**config.mk**
```make
export PLATFORM = ihp-sg13g2
export DESIGN_NAME = uart_burst_tx
export DESIGN_NICKNAME = d
export VERILOG_FILES = /design/src/rtl/uart_pkg.sv /design/src/rtl/uart_tx_core.sv /design/src/rtl/uart_burst_tx.sv
export SDC_FILE = /design/constraint.sdc
export NUM_CORES = 1
export LEC_CHECK = 0
export BUFFER_PORTS_ARGS = -buffer_cell sg13g2_buf_2
export CORE_MARGIN = 20
export CORE_UTILIZATION = 31
export DETAILED_ROUTE_END_ITERATION = 10
export GPL_ROUTABILITY_DRIVEN = 0
export HOLD_SLACK_MARGIN = 0.08
export PLACE_DENSITY = 0.48
export SETUP_SLACK_MARGIN = 0.4
export SYNTH_ARGS = -nofsm -noshare
export SYNTH_HDL_FRONTEND = slang
export SYNTH_HIERARCHICAL = 1
export SYNTH_SLANG_ARGS = --single-unit
export TNS_END_PERCENT = 30
```
**constraint.sdc**
```tcl
create_clock -name CLK100MHZ -period 2.5 [get_ports CLK100MHZ]
set_input_delay 0.375 -clock CLK100MHZ [delete_from_list [all_inputs] [get_ports CLK100MHZ]]
set_output_delay 0.375 -clock CLK100MHZ [all_outputs]
set_load 0.01 [all_outputs]
```
**src/rtl/uart_pkg.sv**
```systemverilog
// Shared types and constants for the UART burst transmitter.
package uart_pkg;

    typedef enum logic [2:0] {
        IDLE,
        LOAD,
        SEND,
        NEXT,
        DONE
    } state_t;

    localparam int CLKS_115200 = 868;
    localparam int CLKS_9600   = 10416;

    function automatic int frame_bits(input int dw, input int pe, input int sb);
        return 1 + dw + pe + sb;
    endfunction

endpackage

```
**src/rtl/uart_tx_core.sv**
```systemverilog
// Frame serialiser: start bit, data LSB first, optional parity, stop bits.
// Owns the baud and bit counters; TXD is registered.
module uart_tx_core
    import uart_pkg::*;
#(
    parameter int DATA_W       = 8,
    parameter int CLKS_PER_BIT = CLKS_115200,
    parameter int PARITY_EN    = 0,
    parameter int STOP_BITS    = 1
) (
    input  logic              clk,
    input  logic              rst,
    input  logic              load,
    input  logic [DATA_W-1:0] data,
    input  logic              par,
    output logic              txd,
    output logic              frame_end
);

    localparam int FRAME = frame_bits(DATA_W, PARITY_EN, STOP_BITS);
    localparam int CNT_W = $clog2(CLKS_PER_BIT);
    localparam int BIT_W = $clog2(FRAME);

    logic [FRAME-1:0] sh;
    logic [FRAME-1:0] frame;
    logic [CNT_W-1:0] cnt;
    logic [BIT_W-1:0] bitn;
    logic             active;
    logic             bit_end;

    always_comb begin
        frame           = '1;
        frame[0]        = 1'b0;
        frame[DATA_W:1] = data;
        if (PARITY_EN != 0) frame[DATA_W+1] = par;
    end

    assign bit_end   = active && (cnt == CNT_W'(CLKS_PER_BIT - 1));
    assign frame_end = bit_end && (bitn == BIT_W'(FRAME - 1));

    // The output register lags the shifter by one cycle, so the sequencer's
    // NEXT cycle overlaps the last stop-bit cycle on the line.
    always_ff @(posedge clk or posedge rst) begin
        if (rst) begin
            sh     <= '1;
            cnt    <= '0;
            bitn   <= '0;
            active <= 1'b0;
            txd    <= 1'b1;
        end else begin
            txd <= active ? sh[0] : 1'b1;
            if (load) begin
                sh     <= frame;
                cnt    <= '0;
                bitn   <= '0;
                active <= 1'b1;
            end else if (bit_end) begin
                sh   <= {1'b1, sh[FRAME-1:1]};
                cnt  <= '0;
                bitn <= bitn + 1'b1;
                if (frame_end) active <= 1'b0;
            end else if (active) begin
                cnt <= cnt + 1'b1;
            end
        end
    end

endmodule

```
**src/rtl/uart_burst_tx.sv**
```systemverilog
// Burst UART transmitter: byte buffer, sequencer FSM, abort latch,
// one-shot and repeat modes on top of uart_tx_core.
module uart_burst_tx
    import uart_pkg::*;
#(
    parameter int DATA_W       = 8,
    parameter int DEPTH        = 16,
    parameter int ADDR_W       = 4,
    parameter int CLKS_PER_BIT = CLKS_115200,
    parameter int PARITY_EN    = 0,
    parameter int STOP_BITS    = 1
) (
    input  logic              CLK100MHZ,
    input  logic              reset,
    input  logic              wr_en,
    input  logic [ADDR_W-1:0] wr_addr,
    input  logic [DATA_W-1:0] wr_data,
    input  logic [ADDR_W:0]   len,
    input  logic              start,
    input  logic              repeat_en,
    input  logic              abort,
    output logic              TXD,
    output logic              busy,
    output logic              done,
    output logic [ADDR_W-1:0] byte_idx
);

    state_t            st;
    state_t            nxt;
    logic [DATA_W-1:0] mem [DEPTH];
    logic [DATA_W-1:0] rd;
    logic [ADDR_W-1:0] idx;
    logic [ADDR_W:0]   len_q;
    logic              rep_q;
    logic              abort_q;
    logic              zdone_q;
    logic              accept;
    logic              last;
    logic              stop_now;
    logic              core_load;
    logic              frame_end;

    always_ff @(posedge CLK100MHZ) begin
        if (wr_en) mem[wr_addr] <= wr_data;
    end

    // Asynchronous read: a same-edge write lands after the fetch.
    assign rd       = mem[idx];
    assign accept   = (st == IDLE) && start && (len != '0);
    assign last     = ({1'b0, idx} == len_q - 1'b1);
    assign stop_now = abort_q || abort || (last && !rep_q);

    always_comb begin
        nxt       = st;
        core_load = 1'b0;
        unique case (st)
            IDLE: if (accept) nxt = LOAD;
            LOAD: begin
                core_load = 1'b1;
                nxt       = SEND;
            end
            SEND: if (frame_end) nxt = NEXT;
            NEXT: nxt = stop_now ? DONE : LOAD;
            DONE: nxt = IDLE;
            default: nxt = IDLE;
        endcase
    end

    always_ff @(posedge CLK100MHZ or posedge reset) begin
        if (reset) begin
            st      <= IDLE;
            idx     <= '0;
            len_q   <= '0;
            rep_q   <= 1'b0;
            abort_q <= 1'b0;
            zdone_q <= 1'b0;
        end else begin
            st      <= nxt;
            zdone_q <= (st == IDLE) && start && (len == '0);
            if (accept) begin
                idx   <= '0;
                len_q <= len;
                rep_q <= repeat_en;
            end else if (st == NEXT && !stop_now) begin
                idx <= last ? '0 : idx + 1'b1;
            end
            if (st == IDLE) abort_q <= 1'b0;
            else if (busy && abort) abort_q <= 1'b1;
        end
    end

    assign busy     = (st == LOAD) || (st == SEND) || (st == NEXT);
    assign done     = (st == DONE) || zdone_q;
    assign byte_idx = idx;

    uart_tx_core #(
        .DATA_W      (DATA_W),
        .CLKS_PER_BIT(CLKS_PER_BIT),
        .PARITY_EN   (PARITY_EN),
        .STOP_BITS   (STOP_BITS)
    ) u_core (
        .clk      (CLK100MHZ),
        .rst      (reset),
        .load     (core_load),
        .data     (rd),
        .par      (^rd),
        .txd      (TXD),
        .frame_end(frame_end)
    );

endmodule

```
==> out/results.env, run 1 <==
SYN_AREA_SQ_UM=14770
POST_DP_CELL_AREA_SQ_UM=15840
WORST_CASE_HOLD_SLACK_NS=0.1753
DRT_FIRST_ITER_VIOLATIONS=211
FMAXACHIEVABLE_MHz=610.8
CLOCK-SKEW-FINAL_NS=0.007688
POWER.IR.VDD_WORST_mV=7.225
POWER_FRAC_CLOCK_PCT=30.3
AREA_GROWTH_PCT=17.72
SYN-INSTANCE-COUNT=634
LAYOUT.CELLS.MOST_COMMON_LIST='168 x dfrbpq_1, 141 x mux2_1, 128 x tiehi'
WORST-ENDPOINT-ARRIVAL_NS=1.88
FINAL_MIN_PERIOD_OVER_CLOCK_PERIOD_PCT=65.49
LAYOUT.CELL_AREA.NON_FILLER_SQ_UM=17380
CLOCK_ROOT_BUFFER='buf_8'
FINAL.MIN_CLOCK_PERIOD_NS=1.637
DIE-WIDTH_UM=258.3
CRIT_PATH_START_KIND='flop'
PLACE.PORT_BUFFERS=29
PLACED_CELLS_INCL_TAPS=796
NET-SWITCHING-POWER_W=0.001917
GRT_START_MAX_NET_PINS=17
TRITONCTS_BUFFER_COUNT=49
TOTALPOWERFINAL_W=0.009243
AVGROUTEDWIREPERCELL_UM=30.65
STATUS='finished with violations'
POST_CTS_HOLD_BUFFER_COUNT=0
MAX_SLEW.WORST_PIN.SLEW_NS=0.6502
MOSTFREQUENTLAYOUTCELL='dfrbpq_1'
TAP_COUNT=0
CTS_MAX_PATH_BUFFERS=3
DRT_WL_TOTAL_UM=26140
FINAL_ANTENNA_NET_COUNT=0
DETAILED_PLACE_HPWL_UM=19460
ROUTE.METAL3.WL_UM=12730
VIA_COUNT_OF_THE_FIRST_GLOBAL_ROUTING_PASS=5726
SHARE_SEQ_OF_TOTAL_POWER_PCT=51.8
POST_CTS_RESIZE_COUNT=0
FLOORPLAN.IO_PINS=30
WORST_HOLD_PATH_TYPE='primary input to flop'
GR-USAGE-ALL-LAYERS_PCT=5.370
FINAL_HOLD_VIOL_COUNT=0
SUM_OF_METAL4_WIRE_SEGMENT_LENGTHS_AFTER_DETAILED_ROUTING_UM=117
RSZ0062_AT_GRT='no'
TIMING.SLEW.HEADROOM_PCT=74.07
END_KIND='flop'
CTS_TREE='built'
DETAILEDROUTE.FIRSTPASSITERATIONCOUNT=4
POST-CTS-SETUP-BUFFERS=0
FINAL_REPORT_MAX_SLEW_VIOLATION_COUNT=0
CRITICAL_PATH_PEAK_FANOUT=8
CRITPATHKIND='flop to flop'
H_TREE_DEPTH_REPORTED_BY_CTS=5
FINAL_LAYOUT_SIZE_SUFFIX_GT1_SHARE_PCT=10.20
REQUIRED_NS=2.75
CLOCK_LATENCY_NS=0.37
INSTANCES_NO_FILL=853
SYN_AREA_PER_CELL_SQ_UM=23.29
REPORTED_LEAKAGE_POWER_nW=1952
FP-ROW-COUNT=57
INITIAL_UTILIZATION_PCT=31.45
FANOUT_VIOLATIONS=1
SETUP_VIOL=0
DRT-VIAS-PER-INSTANCE=6.022
ANTENNA-DIODE-COUNT=0
VIAS=5137
DESIGN.DIE.AREA_SQ_UM=66700
INITIAL_ANTENNA_VIOLATION_COUNT=0
CLOCK_PIN_SLEW_ON_THE_WORST_SETUP_AND_HOLD_PATHS_NS=0.03
HIGHEST-SIGNAL-LAYER='Metal4'
WL_METAL2_UM=13290
SW_FRAC_OF_TOTAL_PCT=20.73
FAILED_CHECKS='max-fanout violations'
COREAREA_SQ_UM=46950
YOSYSWARNINGS=4
POWER-PER-CELL-AREA_nW_PER_UM2=531.7
DIE-HEIGHT_UM=258.3
DRCVIOLATIONCOUNT=0
NUMBER_OF_SINKS_HANDLED_BY_CLOCK_TREE_SYNTHESIS=168
POWER_REPORT.INTERNAL_TOTAL_W=0.007325
SETUP_TNS_NS=0
FINAL_NET_COUNT=870
GRT.OVERFLOW.TOTAL=0
MAX_CAP_VIOLATIONS=0
GRT_FIRST_PASS_WIRELENGTH_UM=40560
COMB_POWER_SHARE_PCT=17.9
[state kept, by name, summed over array words and instances, names as in the netlist]
register	cells
len_q	5
byte_idx	4
u_core/cnt	10
mem	128
u_core/sh	9
zdone_q	1
u_core/txd	1
u_core/active	1
rep_q	1
u_core/bitn	4
st	3
abort_q	1
[worst paths after layout]
path                                     startpoint                          to  slack (ns)  cells after the start
min reg2reg                u_core/sh[0]$_DFFE_PP1P_        u_core/txd$_DFF_PP1_        0.29                      1
min                                           start           zdone_q$_DFF_PP0_        0.18                      3
max                         byte_idx[2]$_DFFE_PP0P_    u_core/sh[1]$_DFFE_PP1P_        0.86                      6
max in group asynchronous                     reset   u_core/cnt[7]$_DFFE_PP0P_        1.66                      4
min in group asynchronous                     reset  u_core/bitn[3]$_DFFE_PP0P_        0.30                      2
max reg2reg                 byte_idx[2]$_DFFE_PP0P_    u_core/sh[1]$_DFFE_PP1P_        0.86                      6
[per-stage QoR]
step	util [%]	setup slack [ns]
6_report	37.02	0.8628
5_1_grt	37.02	0.7020
4_1_cts	37.02	0.8171
3_5_place_dp	33.73	0.8376
3_3_place_gp	33.73	0.8332
2_1_floorplan	-	1.200
[area by class of cell]
type,count,area [sq um]
fill,2890,29570
multi-input combinational,394,5871
inverter,12,65.32
tie,128,929.0
clock inverter,8,43.55
timing repair buffer,94,740.3
sequential,168,8230
clock buffer,49,1504
[routing by layer]
metal / track usage (%) / vias up
Metal1: - / 2746
Metal2: 12.19 / 2356
Metal3: 9.527 / 35
Metal4: 0 / 0
Metal5: 0 / -
[worst max-delay path, stage by stage (launching register included)]
cell and delay (ns):
dfrbpq_1 0.37, buf_2 0.22, buf_1 0.26, mux4_1 0.34, a22oi_1 0.11, nand2_1 0.10, a22oi_1 0.09
[power by group through the flow]
stage	Clock, W	Sequential (W)	Combinational (W)
6_report	0.00280	0.00479	0.00165
5_1_grt	0.00295	0.00485	0.00183
4_1_cts	0.00284	0.00480	0.00167
3_5_place_dp	0	0.00483	0.00166
3_3_place_gp	0	0.00482	0.00163
2_1_floorplan	0	0.00470	0.00138
Note: power is estimated with default switching activity, not from simulation.
==> run 2: changes to the inputs <==
--- a/config.mk
+++ b/config.mk
@@ -5,13 +5,14 @@
 export SDC_FILE = /design/constraint.sdc
 export NUM_CORES = 1
 export LEC_CHECK = 0
+export ABC_AREA = 1
 export BUFFER_PORTS_ARGS = -buffer_cell sg13g2_buf_2
 export CORE_MARGIN = 20
 export CORE_UTILIZATION = 31
 export DETAILED_ROUTE_END_ITERATION = 10
 export GPL_ROUTABILITY_DRIVEN = 0
 export HOLD_SLACK_MARGIN = 0.08
-export PLACE_DENSITY = 0.48
+export PLACE_DENSITY = 0.47
 export SETUP_SLACK_MARGIN = 0.4
 export SYNTH_ARGS = -nofsm -noshare
 export SYNTH_HDL_FRONTEND = slang
==> constraint.sdc (replaced) <==
create_clock -name CLK100MHZ -period 1.66 [get_ports CLK100MHZ]
set_input_delay 0.249 -clock CLK100MHZ [delete_from_list [all_inputs] [get_ports CLK100MHZ]]
set_output_delay 0.249 -clock CLK100MHZ [all_outputs]
set_load 0.01 [all_outputs]
==> run 2 against run 1 <==
Compared with the run above: the run still ends with max-fanout violations unresolved; combinational power up 120%; non-clock buffer count grew 85; clock skew is 0.0023 ns lower; register-to-register slack got worse by 0.46 ns; fmax up 30%; sequential share of layout area shrank 3.8 points; hold slack got worse by 0.070 ns; first-iteration DRC count up 13%; utilization is 2.7 points higher; count of clock-buffer cells in the layout stayed put.
==> out/results.env, run 2 <==
PLACE.PORT_BUFFERS=29  # unchanged
CTS_MAX_PATH_BUFFERS=3  # unchanged
CRIT_PATH_CELL_TRACE='buf_8 -> nor2_2 -> buf_8 -> buf_8 -> nand3_1 -> nor2b_1 -> nand2_1 -> nand2_2 -> inv_2 -> nand2_1 -> o21ai_1 -> o21ai_1'
TOP_USAGE_LAYER='Metal2'
CLOCK-SKEW-FINAL_NS=0.005357  # -0.002331 ns
FLOORPLAN.IO_PINS=30  # unchanged
RR_WORST_DEPTH=12  # +6
DETAILEDROUTE.FIRSTPASSITERATIONCOUNT=5  # +1
CTS_TREE='built'
CPMOSTUSEDCELL='buf_8'
NET-SWITCHING-POWER_W=0.003815  # +99%
FP-ROW-COUNT=57  # unchanged
MAX_SLEW.WORST_PIN.SLEW_NS=0.4038  # -0.2464 ns
SYN-INSTANCE-COUNT=1008  # +59%
FINAL_REPORT_MAX_SLEW_VIOLATION_COUNT=0  # unchanged
DRCVIOLATIONCOUNT=0  # unchanged
DRT_WL_TOTAL_UM=32620  # +25%
REGTOREGSETUPSLACK_NS=0.40  # -0.46 ns
DRT-VIAS-PER-INSTANCE=5.467  # -9.2%
SETUP_TNS_NS=0  # unchanged
GRT.OVERFLOW.TOTAL=0  # unchanged
INITIAL_UTILIZATION_PCT=31.91  # +0.46 points
WORST-ENDPOINT-ARRIVAL_NS=1.50  # -0.38 ns
REPORTED_LEAKAGE_POWER_nW=1893  # -3.0%
CRIT_FAMILY='simple AND/OR/NAND/NOR gates'
POWER-PER-CELL-AREA_nW_PER_UM2=792.9  # +49%
CLOCK_PIN_SLEW_ON_THE_WORST_SETUP_AND_HOLD_PATHS_NS=0.03  # about the same
FINAL_LAYOUT_SIZE_SUFFIX_GT1_SHARE_PCT=13.31  # +3.1 points
POWER_REPORT.INTERNAL_TOTAL_W=0.01119  # +53%
MAX_CAP_VIOLATIONS=0  # unchanged
TIMING.SLEW.HEADROOM_PCT=83.89  # +9.8 points
WORST_CASE_HOLD_SLACK_NS=0.1053  # -0.07004 ns
COREAREA_SQ_UM=47680  # +1.5%
STATUS='finished with violations'
FINAL_MIN_PERIOD_OVER_CLOCK_PERIOD_PCT=75.66  # +10 points
GR-USAGE-ALL-LAYERS_PCT=6.310  # +0.94 points
LARGEST-REGISTER='mem'
GRT_START_MAX_NET_PINS=17  # unchanged
VIAS=7189  # +40%
LAYOUT.CELLS.MOST_COMMON_LIST='287 x nand2_1, 161 x dfrbpq_1, 134 x o21ai_1'
SHARE_SEQ_OF_TOTAL_POWER_PCT=47.5  # -4.3 points
MAXIMUM_SINGLE_STAGE_DELAY_ON_THE_CRITICAL_PATH_NS=0.19  # -0.18 ns
RSZ0062_AT_GRT='yes'
REQUIRED_NS=1.91  # -0.84 ns
FINAL.MIN_CLOCK_PERIOD_NS=1.256  # -0.3812 ns
SYN_AREA_PER_CELL_SQ_UM=15.09  # -35%
MOSTFREQUENTLAYOUTCELL='nand2_1'
PLACED_CELLS_INCL_TAPS=1207  # +52%
DRT_FIRST_ITER_VIOLATIONS=239  # +13%
ANTENNA-DIODE-COUNT=0  # unchanged
FMAXACHIEVABLE_MHz=796.2  # +30%
CLOCK_ROOT_BUFFER='buf_8'
TRITONCTS_BUFFER_COUNT=49  # unchanged
DETAILED_PLACE_HPWL_UM=24230  # +25%
INSTANCES_NO_FILL=1315  # +54%
DIE-WIDTH_UM=261.5  # +1.3%
FINAL_NET_COUNT=1332  # +53%
SW_FRAC_OF_TOTAL_PCT=25.42  # +4.7 points
FINAL_ANTENNA_NET_COUNT=0  # unchanged
SEQ_AREA_SQ_UM=8243  # +0.15%
TAP_COUNT=0  # unchanged
CLOCK_LATENCY_NS=0.37  # about the same
LARGEST_REGISTER_FFS=128  # unchanged
AVGROUTEDWIREPERCELL_UM=24.80  # -19%
POWER_FRAC_CLOCK_PCT=28.4  # -1.9 points
CRIT_BUF_INV=4  # +2
MULTI_INPUT_AREA_SQ_UM=6027  # +2.7%
DESIGN.DIE.AREA_SQ_UM=68400  # +2.5%
WORSTHOLDPATHCELLS=3  # unchanged
FANOUT_VIOLATIONS=1  # unchanged
WORST_HOLD_PATH_TYPE='primary input to flop'
END_KIND='flop'
NUM-FILL-CELLS=3036  # +5.1%
NUMBER_OF_SINKS_HANDLED_BY_CLOCK_TREE_SYNTHESIS=168  # unchanged
TOTALPOWERFINAL_W=0.01501  # +62%
INITIAL_ANTENNA_VIOLATION_COUNT=0  # unchanged
FINAL_HOLD_VIOL_COUNT=0  # unchanged
COMB_POWER_SHARE_PCT=24.2  # +6.3 points
GRTUSAGEMETAL2_PCT=14.45  # +2.3 points
YOSYSWARNINGS=4  # unchanged
TIMING.CRITICAL_PATH.SLOWEST_STAGE_CELL='dfrbpq_2'
AREA_GROWTH_PCT=24.42
CRIT_PATH_START_KIND='flop'
CRITPATHKIND='flop to flop'
GR-USAGE-METAL3_PCT=11.10  # +1.6 points
GRT_FIRST_PASS_WIRELENGTH_UM=49760  # +23%
SETUP_VIOL=0  # unchanged
SYN_AREA_SQ_UM=15210  # +3.0%
REG.LARGEST.LIST='mem x128, u_core/cnt x10, u_core/sh x9'
CRITICAL_PATH_CELL_COUNT=12  # +6
DIE-HEIGHT_UM=261.5  # +1.3%
FAILED_CHECKS='max-fanout violations'
CRITICAL_PATH_PEAK_FANOUT=6  # -2
VIA_COUNT_OF_THE_FIRST_GLOBAL_ROUTING_PASS=7490  # +31%
H_TREE_DEPTH_REPORTED_BY_CTS=5  # unchanged
POWER.IR.VDD_WORST_mV=9.243  # +28%
METAL4_TRACK_DEMAND_OVER_RESOURCE_PCT=0  # unchanged
-- run 2: cell type report --
cell class | instances | area share (%)
inverter | 65 | 2.061
multi-input combinational | 718 | 31.84
tie | 128 | 4.908
timing repair buffer | 179 | 9.470
clock inverter | 8 | 0.2300
sequential | 168 | 43.54
clock buffer | 49 | 7.946
-- run 2: through the flow --
step           setup WS [ns]  cell area, sq um  util, %
5_1_grt               0.3400             18930    39.70
6_report              0.4040             18930    39.70
2_1_floorplan         0.5027             16140        -
3_5_place_dp          0.2697             16570    34.75
3_3_place_gp          0.2845             16570    34.75
4_1_cts               0.3782             18380    38.55
-- run 2: worst paths after layout --
check / startpoint / end
worst max-delay path: byte_idx[1]$_DFFE_PP0P_ / u_core/sh[6]$_DFFE_PP1P_
worst min-delay path: wr_data[2] / mem[8][2]$_DFFE_PP_
worst max register to register: byte_idx[1]$_DFFE_PP0P_ / u_core/sh[6]$_DFFE_PP1P_
worst min register to register: u_core/sh[0]$_DFFE_PP1P_ / u_core/txd$_DFF_PP1_
max in group asynchronous: reset / u_core/sh[1]$_DFFE_PP1P_
min in group asynchronous: reset / u_core/cnt[1]$_DFFE_PP0P_
-- run 2: power groups by stage --
stage	clock, W	combinational (W)	sequential [W]
4_1_cts	0.00431	0.00319	0.00714
3_3_place_gp	0	0.00308	0.00717
5_1_grt	0.00450	0.00405	0.00721
3_5_place_dp	0	0.00308	0.00717
2_1_floorplan	0	0.00237	0.00702
6_report	0.00426	0.00363	0.00713
-- run 2: tightest hold or removal path, delay by kind of cell --
family	cells	cell delay (ns)
buf+inv	2	0.12
compound gates	1	0.07
-- run 2: timing repair --
| action | 4_1_cts | 5_1_grt |
|---|---|---|
| hold endpoints to repair | 13 | 0 |
| hold buffers | 11 | 0 |
| resized for setup | 16 | 50 |
| setup buffers | 3 | 37 |
| pin swaps | 4 | 21 |
| endpoints found under the setup margin | 15 | 21 |
-- run 2: metal layers --
layer	share of wire (%)	routed length (um)
Metal5	0.0092	3
Metal2	52	16820
Metal4	1.5	474
Metal3	47	15320
==> run 3: changes to the inputs <==
--- a/config.mk
+++ b/config.mk
@@ -12,7 +12,7 @@
 export DETAILED_ROUTE_END_ITERATION = 10
 export GPL_ROUTABILITY_DRIVEN = 0
 export HOLD_SLACK_MARGIN = 0.08
-export PLACE_DENSITY = 0.47
+export PLACE_DENSITY = 0.49
 export SETUP_SLACK_MARGIN = 0.4
 export SYNTH_ARGS = -nofsm -noshare
 export SYNTH_HDL_FRONTEND = slang
==> constraint.sdc (replaced) <==
create_clock -name CLK100MHZ -period 1.1 [get_ports CLK100MHZ]
set_input_delay 0.165 -clock CLK100MHZ [delete_from_list [all_inputs] [get_ports CLK100MHZ]]
set_output_delay 0.165 -clock CLK100MHZ [all_outputs]
set_load 0.01 [all_outputs]
==> run 3 against run 2 <==
Compared with the run above: the run ends with max-fanout violations, negative setup slack unresolved; clock skew down 0.0012 ns; utilization increased by 3.1 points; non-clock buffer count grew 50; sequential share of layout area fell by 3.1 points; design area increased by 7.9%; register-to-register slack got worse by 0.53 ns; critical path type unchanged; critical endpoint is now byte_idx[0]$_DFFE_PP0P_; largest cell class unchanged.
==> out/results.env, run 3 (same netlist as run 2, synthesis figures left out) <==
PRE_CTS_SLACK_NS=-0.2385  # -0.5082 ns
MULTI_INPUT_AREA_SQ_UM=6236  # +3.5%
POST_DP_CELL_AREA_SQ_UM=17640  # +6.5%
PLACE.PORT_BUFFERS=29  # unchanged
FMAXACHIEVABLE_MHz=818.2  # +2.8%
LARGEST_REGISTER_FFS=128  # unchanged
VIA_COUNT_OF_THE_FIRST_GLOBAL_ROUTING_PASS=7491  # +0.013%
GRT.OVERFLOW.TOTAL=0  # unchanged
FINAL.MIN_CLOCK_PERIOD_NS=1.222  # -0.03376 ns
FINAL_MIN_PERIOD_OVER_CLOCK_PERIOD_PCT=111.1  # +35 points
FLOORPLAN.IO_PINS=30  # unchanged
INITIAL_UTILIZATION_PCT=31.91  # unchanged
FINAL_ANTENNA_NET_COUNT=0  # unchanged
CRIT_PATH_START_KIND='flop'
CLOCK_ROOT_BUFFER='buf_8'
CRITPATHKIND='flop to flop'
LAYOUT.CELLS.MOST_COMMON_LIST='266 x nand2_1, 155 x dfrbpq_1, 134 x o21ai_1'
CTS_TREE='built'
REQUIRED_NS=1.35  # -0.56 ns
FINAL_REPORT_MAX_SLEW_VIOLATION_COUNT=0  # unchanged
STATUS='finished with violations'
CLOCK_LATENCY_NS=0.37  # about the same
VIAS=7281  # +1.3%
MAX_SLEW.WORST_PIN.SLEW_NS=0.2611  # -0.1427 ns
POST_CTS_HOLD_BUFFER_COUNT=11  # unchanged
SEQ_AREA_SQ_UM=8254  # +0.13%
TIMING.SLEW.HEADROOM_PCT=89.59  # +5.7 points
SETUP_VIOL=14  # +14
GRT_FIRST_PASS_WIRELENGTH_UM=49600  # -0.32%
WORST-ENDPOINT-ARRIVAL_NS=1.47  # -0.03 ns
GR-USAGE-ALL-LAYERS_PCT=6.272  # -0.038 points
CRITICAL_PATH_PEAK_FANOUT=6  # unchanged
CLOCK_PIN_SLEW_ON_THE_WORST_SETUP_AND_HOLD_PATHS_NS=0.03  # about the same
FANOUT_VIOLATIONS=1  # unchanged
FINAL_LAYOUT_SIZE_SUFFIX_GT1_SHARE_PCT=22.47  # +9.2 points
END_KIND='flop'
DETAILED_PLACE_HPWL_UM=24280  # +0.21%
AVGROUTEDWIREPERCELL_UM=23.70  # -4.5%
FP-ROW-COUNT=57  # unchanged
DRT_WL_TOTAL_UM=32370  # -0.76%
REG.LARGEST.LIST='mem x128, u_core/cnt x10, u_core/sh x9'
GRT_START_MAX_NET_PINS=17  # unchanged
LARGEST-REGISTER='mem'
DRT_FIRST_ITER_VIOLATIONS=304  # +27%
CTS_MAX_PATH_BUFFERS=3  # unchanged
TAP_COUNT=0  # unchanged
MOSTFREQUENTLAYOUTCELL='nand2_1'
SETUP_WS_NS=-0.1223  # -0.5262 ns
DIE-HEIGHT_UM=261.5  # unchanged
POWER-PER-CELL-AREA_nW_PER_UM2=1179  # +49%
FAILED_CHECKS='max-fanout violations, negative setup slack'
WORST_CASE_HOLD_SLACK_NS=0.03547  # -0.06981 ns
COREAREA_SQ_UM=47680  # unchanged
H_TREE_DEPTH_REPORTED_BY_CTS=5  # unchanged
FINAL_NET_COUNT=1382  # +3.8%
FINAL_HOLD_VIOL_COUNT=0  # unchanged
DIE-WIDTH_UM=261.5  # unchanged
AREA_GROWTH_PCT=34.28
DESIGN.DIE.AREA_SQ_UM=68400  # unchanged
REPORTED_LEAKAGE_POWER_nW=1827  # -3.5%
RSZ0062_AT_GRT='yes'
POWER.IR.VDD_WORST_mV=23.03  # +150%
WORST_HOLD_PATH_TYPE='primary input to flop'
INITIAL_ANTENNA_VIOLATION_COUNT=0  # unchanged
ANTENNA-DIODE-COUNT=0  # unchanged
DETAILEDROUTE.FIRSTPASSITERATIONCOUNT=4  # -1
DRCVIOLATIONCOUNT=0  # unchanged
LAYOUT.CELL_AREA.NON_FILLER_SQ_UM=20430  # +7.9%
DRT-VIAS-PER-INSTANCE=5.330  # -2.5%
TRITONCTS_BUFFER_COUNT=49  # unchanged
CLOCK-SKEW-FINAL_NS=0.004187  # -0.001171 ns
MAX_CAP_VIOLATIONS=0  # unchanged
NUMBER_OF_SINKS_HANDLED_BY_CLOCK_TREE_SYNTHESIS=168  # unchanged
NUM-FILL-CELLS=2980  # -1.8%
-- run 3: changes by cell type in the layout (fill, tap and decap cells not counted), sizes merged --
cell  delta
buf     +51
-- run 3: metal layers --
| layer | global-route usage, % | up-vias | part of all wire, % | routed length (um) |
|---|---|---|---|---|
| Metal5 | 0 | - | 0.028 | 9 |
| Metal4 | 0 | 4 | 1.0 | 328 |
| Metal3 | 10.59 | 73 | 46 | 14970 |
| Metal2 | 14.92 | 3239 | 53 | 17070 |
| Metal1 | - | 3965 | - | - |
-- run 3: stage by stage --
stage	instances	power, W	TNS [ns]	util (%)
2_1_floorplan	1135	0.01445	0	-
3_3_place_gp	1274	0.01626	-1.486	37.00
3_5_place_dp	1274	0.01629	-1.793	37.00
4_1_cts	1348	0.02341	-1.080	41.47
5_1_grt	1366	0.02530	-2.534	42.85
6_report	1366	0.02409	-1.032	42.85
-- run 3: area by class of cell --
cell class,instances,share of cell area [%]
timing repair buffer,229,14.70
clock inverter,8,0.2132
tie,128,4.547
sequential,168,40.40
inverter,65,2.212
multi-input combinational,718,30.53
clock buffer,50,7.399
-- run 3: final timing paths --
kind                                     startpoint  slack [ns]  cells past startpoint                         to
setup / recovery            byte_idx[1]$_DFFE_PP0P_       -0.12                      9    byte_idx[0]$_DFFE_PP0P_
hold / removal                                start        0.04                      3          zdone_q$_DFF_PP0_
setup reg to reg            byte_idx[1]$_DFFE_PP0P_       -0.12                      9    byte_idx[0]$_DFFE_PP0P_
hold reg to reg            u_core/sh[0]$_DFFE_PP1P_        0.28                      2       u_core/txd$_DFF_PP1_
max in group asynchronous                     reset        0.68                      3   u_core/sh[2]$_DFFE_PP1P_
min in group asynchronous                     reset        0.12                      2  u_core/active$_DFFE_PP0P_
-- run 3: power by group --
| group | internal, W | switching [W] | total [W] |
|---|---|---|---|
| clock | 0.00434 | 0.00207 | 0.00642 |
| combinational | 0.00349 | 0.00342 | 0.00691 |
| sequential | 0.0102 | 0.000564 | 0.0108 |
-- run 3: critical path: stages, from the launching register on --
cell,delay [ns]
dfrbpq_2,0.24
xnor2_1,0.14
nand3_1,0.09
o21ai_1,0.05
and2_1,0.11
nand3_1,0.09
nand3_1,0.13
buf_1,0.10
nand3_1,0.09
nand2_1,0.06
-- run 3: repair_timing --
item                                   4_1_cts  5_1_grt
setup endpoints to repair                   51       70
pin swaps                                   21       42
setup buffers                                5       18
resized for setup                           53       82
endpoints found under the hold margin       16        1
